**src/rtl/flash_conv_ctrl_if.sv**
```systemverilog
// Port bundle between the flash ADC conversion sequencer and its surroundings:
// comparator-side controls, the start request and the valid/ready result port.
interface flash_conv_ctrl_if;
    logic        start;
    logic [14:0] Y;
    logic        az;
    logic        latch;
    logic        busy;
    logic [3:0]  dout;
    logic        dout_err;
    logic        dout_valid;
    logic        dout_ready;

    modport master (
        output start, Y, dout_ready,
        input  az, latch, busy, dout, dout_err, dout_valid
    );

    modport slave (
        input  start, Y, dout_ready,
        output az, latch, busy, dout, dout_err, dout_valid
    );
endinterface

```
**src/rtl/flash_conv_ctrl.sv**
```systemverilog
// Conversion sequencer for the 4-bit flash ADC: auto-zero, settle, latch, capture,
// bubble-correct, encode and optionally average before handing off the result.

module flash_conv_cell (
    input  logic hi,
    input  logic mid,
    input  logic lo,
    output logic c,
    output logic bub
);
    assign c   = (hi & mid) | (hi & lo) | (mid & lo);
    // A one directly below a zero breaks the thermometer shape.
    assign bub = mid & ~hi;
endmodule

module flash_conv_ctrl #(
    parameter int AZ_CYC     = 4,
    parameter int SETTLE_CYC = 2,
    parameter int AVG_LOG2   = 0
) (
    input  logic              clk,
    input  logic              rst,
    flash_conv_ctrl_if.slave  bus
);
    localparam int NBITS = 15;
    localparam int AW    = 4 + AVG_LOG2;
    localparam int CW    = 8;
    localparam int SW    = 5;

    typedef enum logic [2:0] {
        S_IDLE,
        S_AZERO,
        S_SETTLE,
        S_LATCH,
        S_CAPT,
        S_ACC,
        S_DONE
    } state_t;

    state_t           state_q, state_d;
    logic [CW-1:0]    cyc_q, cyc_d;
    logic [SW-1:0]    smp_q, smp_d;
    logic [AW-1:0]    acc_q, acc_d;
    logic [NBITS-1:0] y_q, y_d;
    logic [3:0]       dout_q, dout_d;
    logic             err_q, err_d;
    logic             az_q, az_d;
    logic             latch_q, latch_d;
    logic             busy_q, busy_d;
    logic             vld_q, vld_d;

    // Virtual Y[15]=1 above and Y[-1]=0 below the captured word.
    logic [NBITS+1:0] y_ext;
    logic [NBITS-1:0] corr;
    logic [NBITS-1:0] bub;
    logic [3:0]       code;
    logic             samp_err;
    logic [AW-1:0]    acc_sum;

    assign y_ext = {1'b1, y_q, 1'b0};

    generate
        for (genvar i = 0; i < NBITS; i++) begin : g_cell
            flash_conv_cell u_cell (
                .hi  (y_ext[i+2]),
                .mid (y_ext[i+1]),
                .lo  (y_ext[i]),
                .c   (corr[i]),
                .bub (bub[i])
            );
        end
    endgenerate

    always_comb begin
        code = '0;
        for (int i = 0; i < NBITS; i++) begin
            code = code + 4'(corr[i]);
        end
    end

    assign samp_err = |bub;
    assign acc_sum  = acc_q + AW'(code);

    always_comb begin
        state_d = state_q;
        cyc_d   = cyc_q;
        smp_d   = smp_q;
        acc_d   = acc_q;
        y_d     = y_q;
        dout_d  = dout_q;
        err_d   = err_q;
        case (state_q)
            S_IDLE: begin
                if (bus.start) begin
                    state_d = S_AZERO;
                    cyc_d   = '0;
                    smp_d   = '0;
                    acc_d   = '0;
                    err_d   = 1'b0;
                end
            end
            S_AZERO: begin
                if (cyc_q == CW'(AZ_CYC - 1)) begin
                    state_d = S_SETTLE;
                    cyc_d   = '0;
                end else begin
                    cyc_d = cyc_q + 1'b1;
                end
            end
            S_SETTLE: begin
                if (cyc_q == CW'(SETTLE_CYC - 1)) begin
                    state_d = S_LATCH;
                    cyc_d   = '0;
                end else begin
                    cyc_d = cyc_q + 1'b1;
                end
            end
            S_LATCH: state_d = S_CAPT;
            // Comparator outputs are valid the cycle after the strobe.
            S_CAPT: begin
                y_d     = bus.Y;
                state_d = S_ACC;
            end
            S_ACC: begin
                acc_d = acc_sum;
                err_d = err_q | samp_err;
                if (smp_q < SW'((1 << AVG_LOG2) - 1)) begin
                    smp_d   = smp_q + 1'b1;
                    cyc_d   = '0;
                    state_d = S_AZERO;
                end else begin
                    dout_d  = acc_sum[AVG_LOG2 +: 4];
                    state_d = S_DONE;
                end
            end
            S_DONE: begin
                if (vld_q && bus.dout_ready) state_d = S_IDLE;
            end
            default: state_d = S_IDLE;
        endcase
    end

    // Outputs are registered images of the state being entered.
    always_comb begin
        az_d    = (state_d == S_AZERO);
        latch_d = (state_d == S_LATCH);
        busy_d  = (state_d != S_IDLE);
        vld_d   = (state_d == S_DONE);
    end

    always_ff @(posedge clk or negedge rst) begin
        if (!rst) begin
            state_q <= S_IDLE;
            cyc_q   <= '0;
            smp_q   <= '0;
            acc_q   <= '0;
            y_q     <= '0;
            dout_q  <= '0;
            err_q   <= 1'b0;
            az_q    <= 1'b0;
            latch_q <= 1'b0;
            busy_q  <= 1'b0;
            vld_q   <= 1'b0;
        end else begin
            state_q <= state_d;
            cyc_q   <= cyc_d;
            smp_q   <= smp_d;
            acc_q   <= acc_d;
            y_q     <= y_d;
            dout_q  <= dout_d;
            err_q   <= err_d;
            az_q    <= az_d;
            latch_q <= latch_d;
            busy_q  <= busy_d;
            vld_q   <= vld_d;
        end
    end

    assign bus.az         = az_q;
    assign bus.latch      = latch_q;
    assign bus.busy       = busy_q;
    assign bus.dout       = dout_q;
    assign bus.dout_err   = err_q;
    assign bus.dout_valid = vld_q;
endmodule

```
**src/flat_wrapper.sv**
```systemverilog
// flat-port wrapper written by rule: the top's interface ports become plain ports
module flash_conv_ctrl_flat 
#(
    parameter int AZ_CYC     = 4,
    parameter int SETTLE_CYC = 2,
    parameter int AVG_LOG2   = 0
)
  (clk, rst, bus_start, bus_Y, bus_dout_ready, bus_az, bus_latch, bus_busy, bus_dout, bus_dout_err, bus_dout_valid);
  flash_conv_ctrl_if bus_i ();
  input  logic clk;
  input  logic rst;
  input wire logic [$bits(bus_i.start)-1:0] bus_start;
  input wire logic [$bits(bus_i.Y)-1:0] bus_Y;
  input wire logic [$bits(bus_i.dout_ready)-1:0] bus_dout_ready;
  output wire logic [$bits(bus_i.az)-1:0] bus_az;
  output wire logic [$bits(bus_i.latch)-1:0] bus_latch;
  output wire logic [$bits(bus_i.busy)-1:0] bus_busy;
  output wire logic [$bits(bus_i.dout)-1:0] bus_dout;
  output wire logic [$bits(bus_i.dout_err)-1:0] bus_dout_err;
  output wire logic [$bits(bus_i.dout_valid)-1:0] bus_dout_valid;
  assign bus_i.start = bus_start;
  assign bus_i.Y = bus_Y;
  assign bus_i.dout_ready = bus_dout_ready;
  assign bus_az = bus_i.az;
  assign bus_latch = bus_i.latch;
  assign bus_busy = bus_i.busy;
  assign bus_dout = bus_i.dout;
  assign bus_dout_err = bus_i.dout_err;
  assign bus_dout_valid = bus_i.dout_valid;
  flash_conv_ctrl #(.AZ_CYC(AZ_CYC), .SETTLE_CYC(SETTLE_CYC), .AVG_LOG2(AVG_LOG2)) u_core (.clk(clk), .rst(rst), .bus(bus_i));
endmodule
```
**config.mk**
```make
export PLATFORM = asap7
export DESIGN_NAME = flash_conv_ctrl_flat
export DESIGN_NICKNAME = d
export VERILOG_FILES = /design/src/rtl/flash_conv_ctrl_if.sv /design/src/rtl/flash_conv_ctrl.sv /design/src/flat_wrapper.sv
export SDC_FILE = /design/constraint.sdc
export NUM_CORES = 1
export LEC_CHECK = 0
export BUFFER_PORTS_ARGS = -buffer_cell BUFx2_ASAP7_75t_R
export CAP_MARGIN = 20
export CELL_PAD_IN_SITES_DETAIL_PLACEMENT = 1
export CELL_PAD_IN_SITES_GLOBAL_PLACEMENT = 1
export CORE_ASPECT_RATIO = 0.6
export CORE_MARGIN = 1.5
export CORE_UTILIZATION = 43
export CORNER = WC
export CTS_CLUSTER_SIZE = 28
export DETAILED_ROUTE_END_ITERATION = 8
export PLACE_DENSITY = 0.77
export RECOVER_POWER = 100
export SYNTH_ARGS = -nofsm -noshare
export SYNTH_HDL_FRONTEND = slang
export SYNTH_HIERARCHICAL = 1
export SYNTH_MINIMUM_KEEP_SIZE = 0
export SYNTH_SLANG_ARGS = --single-unit
```
**constraint.sdc**
```tcl
# times in ps, capacitances in fF
create_clock -name clk -period 840 [get_ports clk]
set_input_delay 42 -clock clk [delete_from_list [all_inputs] [get_ports clk]]
set_output_delay 42 -clock clk [all_outputs]
set_load 3 [all_outputs]
```
# After elaboration in Yosys (flattened, before gate mapping)
# Cells that the tools add are included.
[totals] register_bits=39 input_bits=19 output_inout_bits=9 word_cells=143
[op_classes] add_sub_neg=16 n_eq_ne=12 n_mux=13 bitwise=84 reduce_logical=8
[ops] cell="$add 4x1->4" count=13
[ops] cell="$and 1x1->1" count=41
[ops] cell="$or 1x1->1" count=29
[ops] cell="$mux 8" count=3
[ops] cell="$pmux 8 s3" count=1
[ops] cell="$pmux 3 s7" count=1
[ops] cell="$not 1->1" count=14
[ops] cell="$reduce_or 14->1" count=1
[ops] cell="$eq 3x3->1 const B" count=4
[ops] cell="$mux 3" count=4
[ops] cell="$eq 3x2->1 const B" count=3
[ops] cell="$add 8x1->8 const B" count=1
[ops] cell="$eq 8x1->1 const B" count=1
[ops] cell="$eq 8x2->1 const B" count=1
[ops] cell="$pmux 4 s2" count=1
[ops] cell="$eq 3x1->1 const B" count=2
[ops] cell="$reduce_bool 3->1" count=2
[ops] cell="$add 4x4->4" count=1
[ops] cell="$mux 4" count=1
[ops] cell="$reduce_and 2->1" count=2
[ops] cell="$logic_not 3->1" count=1
[ops] cell="$add 1x1->2" count=1
[ops] cell="$ne 2x2->1 const B" count=1
[ops] cell="$pmux 1 s2" count=1
[ops] cell="3 further kinds" count=3

# Longest topological paths before layout
# Gate-level depths: netlist of the first run.
[logic_depth] word_depth=19 mapped_depth=16 depth_no_buf=16

# Modules after synthesis
# The synthesis of the first run kept the hierarchy.
[modules_own_cells] mod="flash_conv_ctrl" instances=1 cells_each=263 area_per_inst_um2=35.940 seq_area_each_um2=14.784
[modules_own_cells] mod="flash_conv_cell" instances=15 cells_each=3 area_per_inst_um2=0.262 seq_area_each_um2=0.000

# Worst setup path after synthesis of the first run
# Ideal clock, no wire load.
[synth_timing] kind="register to register" start="register u_core.y_q[5]" end="register u_core.dout_q[2] (netlist: u_core/bus.dout[2])" setup_ps=34.3 t_arrival_ps=863.5 t_required_ps=805.7 setup_slack_ps=-57.8 path_stages_with_launch=17 path_buffers=0 period_less_slack_ps=897.8 cell_sequence="DFFASRHQNx1 > INVx1 > MAJx2 > INVx1 > FAx1 > INVx1 > FAx1 > INVx1 > FAx1 > INVx1 > FAx1 > NAND2x1 > FAx1 > XNOR2x2 > XNOR2x2 > NAND2x1 > OA21x2"
[synth_via] elab_cells_between_ends=22 cone_classes="add/sub: 12; bitwise: 10"
[synth_lines] item="start: declaration" line_no="flash_conv_ctrl.sv:44" text="logic [NBITS-1:0] y_q, y_d;"
[synth_lines] item="start signal: assignment" line_no="flash_conv_ctrl.sv:169" text="y_q <= y_d;"
[synth_lines] item="$and 1x1->1" line_no="flash_conv_ctrl.sv:11" text="assign c = (hi & mid) | (hi & lo) | (mid & lo);"
[synth_lines] item="$or 1x1->1" line_no="flash_conv_ctrl.sv:11"
[synth_lines] item="$or 1x1->1 *" line_no="flash_conv_ctrl.sv:11"
[synth_lines] item="net u_core.corr[6]" line_no="flash_conv_ctrl.sv:54" text="logic [NBITS-1:0] corr;"
[synth_lines] item="$add 4x1->4 * (9 in series)" line_no="flash_conv_ctrl.sv:77" text="code = code + 4'(corr[i]);"
[synth_lines] item="$add 4x4->4 *" line_no="flash_conv_ctrl.sv:82" text="assign acc_sum = acc_q + AW'(code);"
[synth_lines] item="end signal: assignment" line_no="flash_conv_ctrl.sv:170" text="dout_q <= dout_d;"
[synth_lines] item="end: declaration" line_no="flash_conv_ctrl.sv:45" text="logic [3:0] dout_q, dout_d;"
# The timed path passes the listed nets; every way through them passes the cells marked *.
# A chain may end at the register's enable or synchronous reset.

# Worst setup path after layout of the first run
[layout_timing] start="register u_core.y_q[9]" end="register u_core.dout_q[2] (netlist: u_core/bus.dout[2])"
[layout_via] elab_cells_between_ends=18 cone_classes="add/sub: 8; bitwise: 10"
[layout_lines] item="$and 1x1->1" line_no="flash_conv_ctrl.sv:11"
[layout_lines] item="$or 1x1->1" line_no="flash_conv_ctrl.sv:11"
[layout_lines] item="$or 1x1->1 *" line_no="flash_conv_ctrl.sv:11"
[layout_lines] item="net u_core.corr[10]" line_no="flash_conv_ctrl.sv:54"
[layout_lines] item="$add 4x1->4 * (5 in series)" line_no="flash_conv_ctrl.sv:77"
[layout_lines] item="$add 4x4->4 *" line_no="flash_conv_ctrl.sv:82"
# Marked as above.

==> metrics.md, run 1 <==
| Metric | Value |
|---|---|
| Drt drc | 0 |
| Total placed cells including tap cells | roughly 440 |
| Overall Global Routing Usage | 6.39% |
| #FFs+latches synth | 39 |
| Vias in the first global route | 2761 |
| Diode count | 0 |
| First-pass GRT wire length | 1360 microns |
| Reg-to-reg slack, setup | -10 ps |
| Initial drt markers | 44 |
| Core Region | 90.5 sq um |
| FF-to-FF path depth | 15 |
| Crit share post-route | 101% |
| Hold Crit Class | in -> reg |
| Final hold vios | 0 |
| Final HPWL from detailed placement | 639 microns |
| CP Launch Type | flop |
| # nets final | 451 |
| WHS Path Cells | 3 |
| Critical hold path startpoint | bus_Y[13] |
| Drt first pass iters | 6 |
| Die area | about 160 sq um |
| Max-slew violations | 0 |
| RSZ-0062 raised after global routing | yes |
| Gr ovfl total | 0 |
| Layout cell share with drive strength beyond 1 | 39.1% |
| Rel. slew slack | a little over a third |
| Max-cap violations | 0 |
| Area Overhead vs Synth | 22.3% |
| Largest net degree at the start of global routing | 30 |
| IO Port Bufs | 27 |
| CTS root buffer | BUFx4 |
| Die span in x | 15.4 microns |
| # setup viols final | 1 |
| Worst-margin pin slew | 205 ps |
| Routed wire length | 840 microns |
| Failing checks | negative setup slack |
| Layout Skew | roughly 5.2 ps |
| Setup TNS | -10.2 ps |
| Status | finished with violations |
| Final non-filler cell total | 476 |
| Util after Layout | roughly 54% |
| Crit. End Element | flop |
| Vias | roughly 3000 |
| Initial Utilization | between 40 and 50% |
| Reg2reg end | u_core/bus.dout[2] |
| Syn Std Cell Area | 39.9 sq um |
| Hold Slack | between 10 and 15 ps |
| Hold endpoint | u_core/y_q[13] |
| CP max FO | 2 |
| CP arrival | between 900 and 1000 ps |
| Drt wl/cell | 1.76 microns |
| DIE HEIGHT | around 10 microns |
| Antenna-violating nets left | 0 |
| Post-synthesis sequential area ratio | 37.1% |
| Asr flop ratio synth | 100% |
| Clock latency on the worst-skew pair | 82 ps |
| Required time worst endpoint | 894 ps |
| Crit Path Class | reg -> reg |
| Routability cong. | roughly 0.53 |
| DR vias/cell | 6.31 |
| Syn Area/Cell | 0.129 sq um |
| Post-CTS Resized | 0 |
| Worst setup margin | -10.2 ps |
| Deepest clock path buffer count | 2 |
| Ys Warns | 48 |
| Distinct cells, synth | 35 |
| CTS Buf Count | 5 |
| Rows | 27 |
| Reg-to-Reg Start | u_core/y_q[9] |
| Top_reg_cell synth | DFFASRHQNx1 |
| H-tree depth | 2 |
| Cells after Synth | 308 |
| Fmax | 1180 MHz |
| I/O pin count | 28 |
| Clock-pin slew on the worst setup and hold paths | 38 ps |
| CTS tree | done |
| CTS sink count | 39 |
| Crit path time final | 850 ps |
[registers in the layout (all words and copies together) (netlist names)]
register,cells
u_core/y_q,15
u_core/cyc_q,8
u_core/acc_q,4
u_core/bus.dout,4
u_core/state_q,3
u_core/bus.az,1
u_core/bus.busy,1
u_core/bus.dout_err,1
u_core/bus.dout_valid,1
u_core/bus.latch,1
[cell type report]
type	instances	area (sq um)
tie	42	1.84
timing repair buffer	79	5.83
inverter	73	3.32
sequential	39	14.8
clock inverter	1	0.0875
tap	54	1.57
multi-input combinational	181	20.5
clock buffer	7	0.787
fill	699	41.8
[placed cells by master, fill, tap and decap left out, types with 2 or more instances in the layout]
master	synthesis	final
AO31x2	2	2
FAx1	11	11
INVx1	73	64
AND4x1	2	2
AOI21x1	4	4
OAI21x1	5	5
OAI22x1	2	2
AOI211x1	2	2
OR3x1	11	11
NAND2x1	6	6
AOI22x1	2	2
OA21x2	9	9
DFFASRHQNx1	39	39
AO32x1	3	3
BUFx4	0	5
AO21x1	20	20
INVx2	0	9
XNOR2x2	7	7
TIEHIx1	1	41
NOR2x1	21	21
AOI221x1	2	2
OA211x2	4	4
OR5x1	3	3
AND3x1	10	10
OR2x2	4	4
AO211x2	2	2
OR4x1	6	6
MAJx2	15	15
BUFx2	2	79
AND2x2	24	24
[synthesized netlist by cell type (all sizes together) (3+ instances only)]
library cell,instances,area [sq um]
MAJ,15,1.97
NOR2,21,1.84
OR3,11,0.962
AND4,3,0.321
BUF,13,1.28
OA21,9,0.919
INV,73,3.19
FA,11,2.25
OR2,4,0.350
DFFASRHQN,39,14.8
XNOR2,7,1.12
AO32,3,0.350
AOI21,4,0.467
OR5,3,0.350
AND2,24,2.10
OR4,6,0.612
AND3,10,0.875
OAI21,5,0.583
NAND2,6,0.525
OA211,4,0.467
AO21,20,1.75
[critical path, stage by stage (launching register included)]
cell,delay (ps)
DFFASRHQNx1,107
INVx2,25
BUFx6f,28
MAJx2,38
FAx1,95
FAx1,80
INVx1,30
FAx1,61
INVx1,28
FAx1,94
NAND2x1,43
FAx1,34
XNOR2x2,51
XNOR2x2,57
NAND2x1,18
OA21x2,34
[cells by family after synthesis]
logic type / after synthesis / synth area share, %
other: 2 / 0.219
buffers and inverters: 86 / 11.2
and+or+nand+nor: 89 / 20.3
xor gates and xnor gates: 8 / 3.22
adders and majority gates: 26 / 10.6
AOI/OAI and AO/OA: 58 / 17.4
DFF: 39 / 37.1
[metrics by stage]
stage               setup WS, ps  instance area [sq um]
floorplan                  -40.1                   41.8
global placement            9.12                   45.5
detailed placement         -14.8                   45.5
CTS                        -11.8                   48.2
global route               -46.8                   48.8
finish                     -10.2                   48.8
[routing by layer]
layer	up-vias	wire length, microns	global-route usage, %
M1	1145	-	-
M2	1690	376	16.5
M3	155	367	11.3
M4	15	82	2.10
M5	0	14	1.23
M6	0	0	0
M7	-	0	0
[worst max path at each step]
stage                   start                 end  slack [ps]  cells past startpoint
6_report        u_core/y_q[9]  u_core/bus.dout[2]         -10                     15
5_1_grt         u_core/y_q[7]  u_core/bus.dout[2]         -47                     16
4_1_cts         u_core/y_q[7]  u_core/bus.dout[2]         -12                     16
3_5_place_dp    u_core/y_q[5]  u_core/bus.dout[2]         -15                     16
3_3_place_gp   u_core/y_q[11]  u_core/bus.dout[2]           9                     14
2_1_floorplan   u_core/y_q[5]  u_core/bus.dout[2]         -40                     16
[what timing repair did]
action,4_1_cts,5_1_grt
setup buffers,8,7
hold buffers,17,0
endpoints found under the setup margin,2,4
cloned,0,0
pin swaps,10,8
hold endpoints to repair,33,0
Power of run 1 is left out: the tool's default activity adds up to more than one toggle a clock period on the data nets, which glitch-free logic cannot reach.
==> run 2: changes to the inputs <==
--- a/config.mk
+++ b/config.mk
@@ -5,7 +5,7 @@
 export SDC_FILE = /design/constraint.sdc
 export NUM_CORES = 1
 export LEC_CHECK = 0
-export BUFFER_PORTS_ARGS = -buffer_cell BUFx2_ASAP7_75t_R
+export BUFFER_PORTS_ARGS = -buffer_cell BUFx4_ASAP7_75t_R
 export CAP_MARGIN = 20
 export CELL_PAD_IN_SITES_DETAIL_PLACEMENT = 1
 export CELL_PAD_IN_SITES_GLOBAL_PLACEMENT = 1
==> metrics.md, run 2 (synthesized netlist as in run 1, its figures left out) <==
| Metric | Value |
|---|---|
| Status | completed |
| Crit share post-route | a little over nine tenths |
| H-tree depth | 2 |
| CTS sink count | 39 |
| Worst setup margin | 8.84 ps |
| Area Overhead vs Synth | 23.2% |
| Final HPWL from detailed placement | 627 microns |
| CP arrival | 887 ps |
| Vias in the first global route | approximately 2700 |
| Drt wl/cell | between 1.5 and 2 microns |
| Rel. slew slack | 12.3% |
| Commonest non-fill, non-tap cell in the layout | INVx1 |
| Drt drc | 0 |
| CP max FO | 3 |
| Hold Crit Class | in -> reg |
| Final hold vios | 0 |
| Gr ovfl total | 0 |
| Max reg flops | 15 |
| Worst-margin pin slew | 281 ps |
| Crit path launch | u_core/y_q[5] |
| Clock-pin slew on the worst setup and hold paths | between 30 and 40 ps |
| Worst setup slack after placement | -1.01 ps |
| Diode count | 0 |
| CTS root buffer | BUFx4 |
| Antenna-violating nets left | 0 |
| IO Port Bufs | 27 |
| Leading cell types in the layout, fill and taps excluded | 63 x INVx1, 44 x BUFx2, 41 x TIEHIx1 |
| DR vias/cell | about 6.3 |
| Die span in x | around 15 microns |
| Overall Global Routing Usage | 6.35% |
| Rows | 27 |
| Vias | 2935 |
| Registers with the most flip-flops | u_core/y_q x15, u_core/cyc_q x8 |
| Wl on M2 | 376 microns |
| Fmax | between 1000 and 1500 MHz |
| # setup viols final | 0 |
| Largest net degree at the start of global routing | 40 |
| Required time worst endpoint | 896 ps |
| Setup TNS | 0 ps |
| M3 routed WL | about 350 microns |
| CP Launch Type | flop |
| RSZ-0062 raised after global routing | yes |
| Crit path time final | approximately 830 ps |
| Routed wire length | 813 microns |
| Max-slew violations | 0 |
| Initial Utilization | 44.0% |
| CTS tree | done |
| Layout cell share with drive strength beyond 1 | roughly two fifths |
| Hold Slack | 21.8 ps |
| Layout Skew | 4.88 ps |
| Drt first pass iters | 2 |
| DIE HEIGHT | 10.5 microns |
| # nets final | about 440 |
| Critical hold path startpoint | bus_Y[14] |
| Reg-to-Reg Start | u_core/y_q[5] |
| Crit. End Element | flop |
| Die area | ~160 sq um |
| Core Region | 90.5 sq um |
| Top reg by flops | u_core/y_q |
| First-pass GRT wire length | about 1300 microns |
| Routability cong. | 0.534 |
| WL M4 | 68 microns |
| Crit Path Class | reg -> reg |
| I/O pin count | 28 |
| Initial drt markers | 43 |
| Clock latency on the worst-skew pair | 83 ps |
| Max-cap violations | 0 |
| CTS Buf Count | 5 |
| Deepest clock path buffer count | 2 |
run 2: routing by layer:
layer	vias to the layer above	part of all wire (%)	GRT usage (%)
M2	1659	46	16.7
M4	19	8.4	2.10
M1	1126	-	-
M5	0	2.2	1.61
M6	0	0	0
M7	-	0	0
M3	131	43	10.6
run 2: timing repair:
item                                    in CTS  in global routing
gates resized for setup                      0                  1
endpoints found under the setup margin       1                  4
gates cloned                                 0                  0
pin swaps                                    4                  4
endpoints found under the hold margin       53                  0
setup buffers                                2                  6
hold buffers                                15                  0
run 2: path summary, 6_finish.rpt:
path	end	slack [ps]	depth (start not counted)
worst max register to register	u_core/bus.dout[2]	9	16
max in group asynchronous	u_core/y_q[9]	744	2
worst min register to register	u_core/bus.dout_err	83	1
worst min-delay path	u_core/y_q[14]	22	3
worst max-delay path	u_core/bus.dout[2]	9	16
min in group asynchronous	u_core/bus.dout_err	26	2
run 2: area by class of cell:
cell class,instances,area (sq um)
Fill cell,668,41.4
Multi-Input combinational cell,181,20.5
Sequential cell,39,14.8
Timing Repair Buffer,70,5.86
Inverter,73,3.34
Tie cell,42,1.84
Tap cell,54,1.57
Clock buffer,7,0.889
Clock inverter,1,0.321
run 2: worst max-delay path, stage by stage (launching register included):
cell and delay (ps):
DFFASRHQNx1 105, INVx2 29, MAJx2 44, INVx2 13, FAx1 74, INVx1 29, FAx1 63, INVx1 31
FAx1 63, INVx1 26, FAx1 90, NAND2x1 42, FAx1 35, XNOR2x2 50, XNOR2x2 57, NAND2x1 17
OA21x2 34
run 2: per-stage QoR:
stage / instance area [sq um] / util (%) / instances
2_1_floorplan: 41.8 / - / 348
3_3_place_gp: 46.3 / 51.1 / 436
4_1_cts: 48.7 / 53.8 / 461
6_report: 49.1 / 54.3 / 467
5_1_grt: 49.1 / 54.3 / 467
3_5_place_dp: 46.3 / 51.1 / 436
Power of run 2 is left out for the same reason.
==> run 3: changes to the inputs <==
--- a/config.mk
+++ b/config.mk
@@ -17,6 +17,7 @@
 export DETAILED_ROUTE_END_ITERATION = 8
 export PLACE_DENSITY = 0.77
 export RECOVER_POWER = 100
+export SETUP_SLACK_MARGIN = 30.0
 export SYNTH_ARGS = -nofsm -noshare
 export SYNTH_HDL_FRONTEND = slang
 export SYNTH_HIERARCHICAL = 1
==> metrics.md, run 3 (synthesized netlist as in run 1, its figures left out) <==
| Metric | Value |
|---|---|
| Status | completed |
| Largest net degree at the start of global routing | 40 |
| CP dominant cell by count | FAx1 |
| Antenna-violating nets left | 0 |
| Leading cell types in the layout, fill and taps excluded | 62 x INVx1, 45 x BUFx2, 41 x TIEHIx1 |
| Required time worst endpoint | 896 ps |
| CP endpoint | u_core/bus.dout[2] |
| Rows | 27 |
| Crit. End Element | flop |
| Area of the multi-input gates | 20.5 sq um |
| CTS tree | done |
| Routed wire length | 812 microns |
| M3 routed WL | 351 microns |
| Clock latency on the worst-skew pair | 83 ps |
| Deepest clock path buffer count | 2 |
| IO Port Bufs | 27 |
| Hold Slack | about 22 ps |
| Reg2reg end | u_core/bus.dout[2] |
| Drt first pass iters | 4 |
| DR vias/cell | 6.15 |
| WL M4 | 72 microns |
| Util after Layout | 54.5% |
| Critical hold path startpoint | bus_Y[2] |
| Diode count | 0 |
| Vias in the first global route | 2736 |
| Slowest cell on the critical path | DFFASRHQNx1 |
| Drt wl/cell | 1.73 microns |
| Registers with the most flip-flops | u_core/y_q x15, u_core/cyc_q x8 |
| Crit Path Class | reg -> reg |
| CTS sink count | 39 |
| DIE HEIGHT | 10.5 microns |
| CP top delay family | adder cells |
| Routability cong. | 0.534 |
| CP bufs+invs | 5 |
| FF-to-FF path depth | 16 |
| Crit path launch | u_core/y_q[9] |
| Area Overhead vs Synth | 23.7% |
| Overall Global Routing Usage | 6.40% |
| Initial Utilization | 44.0% |
| CTS Buf Count | 5 |
| Reg-to-reg slack, setup | 8 ps |
| Max-cap violations | 0 |
| First-pass GRT wire length | 1340 microns |
| WP depth | 16 |
| Top reg by flops | u_core/y_q |
| Vias | 2883 |
| CP peak stage delay | 109 ps |
| Initial drt markers | 52 |
| Layout Skew | 5.29 ps |
| CP max FO | 3 |
| Max reg flops | 15 |
| Gr ovfl total | 0 |
| CP arrival | 888 ps |
| Commonest non-fill, non-tap cell in the layout | INVx1 |
| # fillers | 668 |
| Drt drc | 0 |
| CP Launch Type | flop |
| Reg-to-Reg Start | u_core/y_q[9] |
| H-tree depth | 2 |
| Die span in x | 15.4 microns |
| Core Region | about 90 sq um |
| Layout cell share with drive strength beyond 1 | 38.8% |
| # setup viols final | 0 |
| Final HPWL from detailed placement | approximately 630 microns |
| Crit share post-route | 99.1% |
| Sequential Area | 14.8 sq um |
| Fmax | 1200 MHz |
| CTS root buffer | BUFx4 |
| Worst-path cell chain | INVx2, MAJx2, INVx2, FAx1, INVx1, FAx1, INVx1, FAx1, INVx1, FAx1, NAND2x1, FAx1, XNOR2x2, XNOR2x2, NAND2x1, OA21x2 |
| RSZ-0062 raised after global routing | yes |
| Max-slew violations | 0 |
| Wl on M2 | 369 microns |
| # nets final | ~440 |
| Hold Crit Class | in -> reg |
| Rel. slew slack | 11.8% |
| Worst-margin pin slew | 282 ps |
| Clock-pin slew on the worst setup and hold paths | 38 ps |
| Die area | 161 sq um |
| Final hold vios | 0 |
| Crit path time final | between 800 and 900 ps |
| I/O pin count | 28 |
[run 3: area by class of cell]
| type | count | share of cell area (%) |
|---|---|---|
| clock buffers | 7 | 1.80 |
| clock inverters | 1 | 0.650 |
| inverters | 73 | 6.80 |
| multi-input cells | 181 | 41.6 |
| flip-flops and latches | 39 | 30.0 |
| well taps | 54 | 3.19 |
| tie cells | 42 | 3.72 |
| repair buffers | 72 | 12.2 |
[run 3: worst min-delay path by stage]
stage | endpoint | slack [ps] | depth (start not counted)
floorplan | u_core/acc_q[0] | 14 | 0
global placement | u_core/bus.dout_err | 81 | 1
detailed placement | u_core/bus.dout_err | 81 | 1
CTS | u_core/bus.dout_err | 5 | 2
global route | u_core/y_q[10] | 16 | 3
finish | u_core/y_q[2] | 22 | 3
[run 3: worst reg2reg max path, stage delays in order, from the launching register on]
cell and delay (ps):
DFFASRHQNx1 109, INVx2 27, MAJx2 39, INVx2 13, FAx1 76, INVx1 28, FAx1 63, INVx1 31
FAx1 63, INVx1 26, FAx1 92, NAND2x1 43, FAx1 35, XNOR2x2 50, XNOR2x2 57, NAND2x1 18
OA21x2 34
[run 3: repair_timing]
action / CTS / global route
setup endpoints to repair: 2 / 5
hold endpoints to repair: 53 / 0
setup buffers: 6 / 6
pin swaps: 4 / 8
hold buffers: 15 / 0
gates resized for setup: 1 / 3
[run 3: layer usage]
layer / up-vias / GRT usage [%] / share of wire (%)
M1: 1130 / - / -
M2: 1607 / 16.7 / 45
M3: 127 / 10.8 / 43
M4: 19 / 2.10 / 8.9
M5: 0 / 1.61 / 2.2
M6: 0 / 0 / 0
M7: - / 0 / 0
[run 3: metrics by stage]
step	setup TNS (ps)	area [sq um]	worst slack (ps)	std cells
after floorplan	-57.5	41.8	-40.1	348
after global placement	0	46.3	9.97	436
after detailed placement	-1.01	46.3	-1.01	436
after CTS	0	49.0	8.65	465
after global routing	-34.3	49.3	-28.1	469
final	0	49.3	7.81	469
Power of run 3 is left out for the same reason.
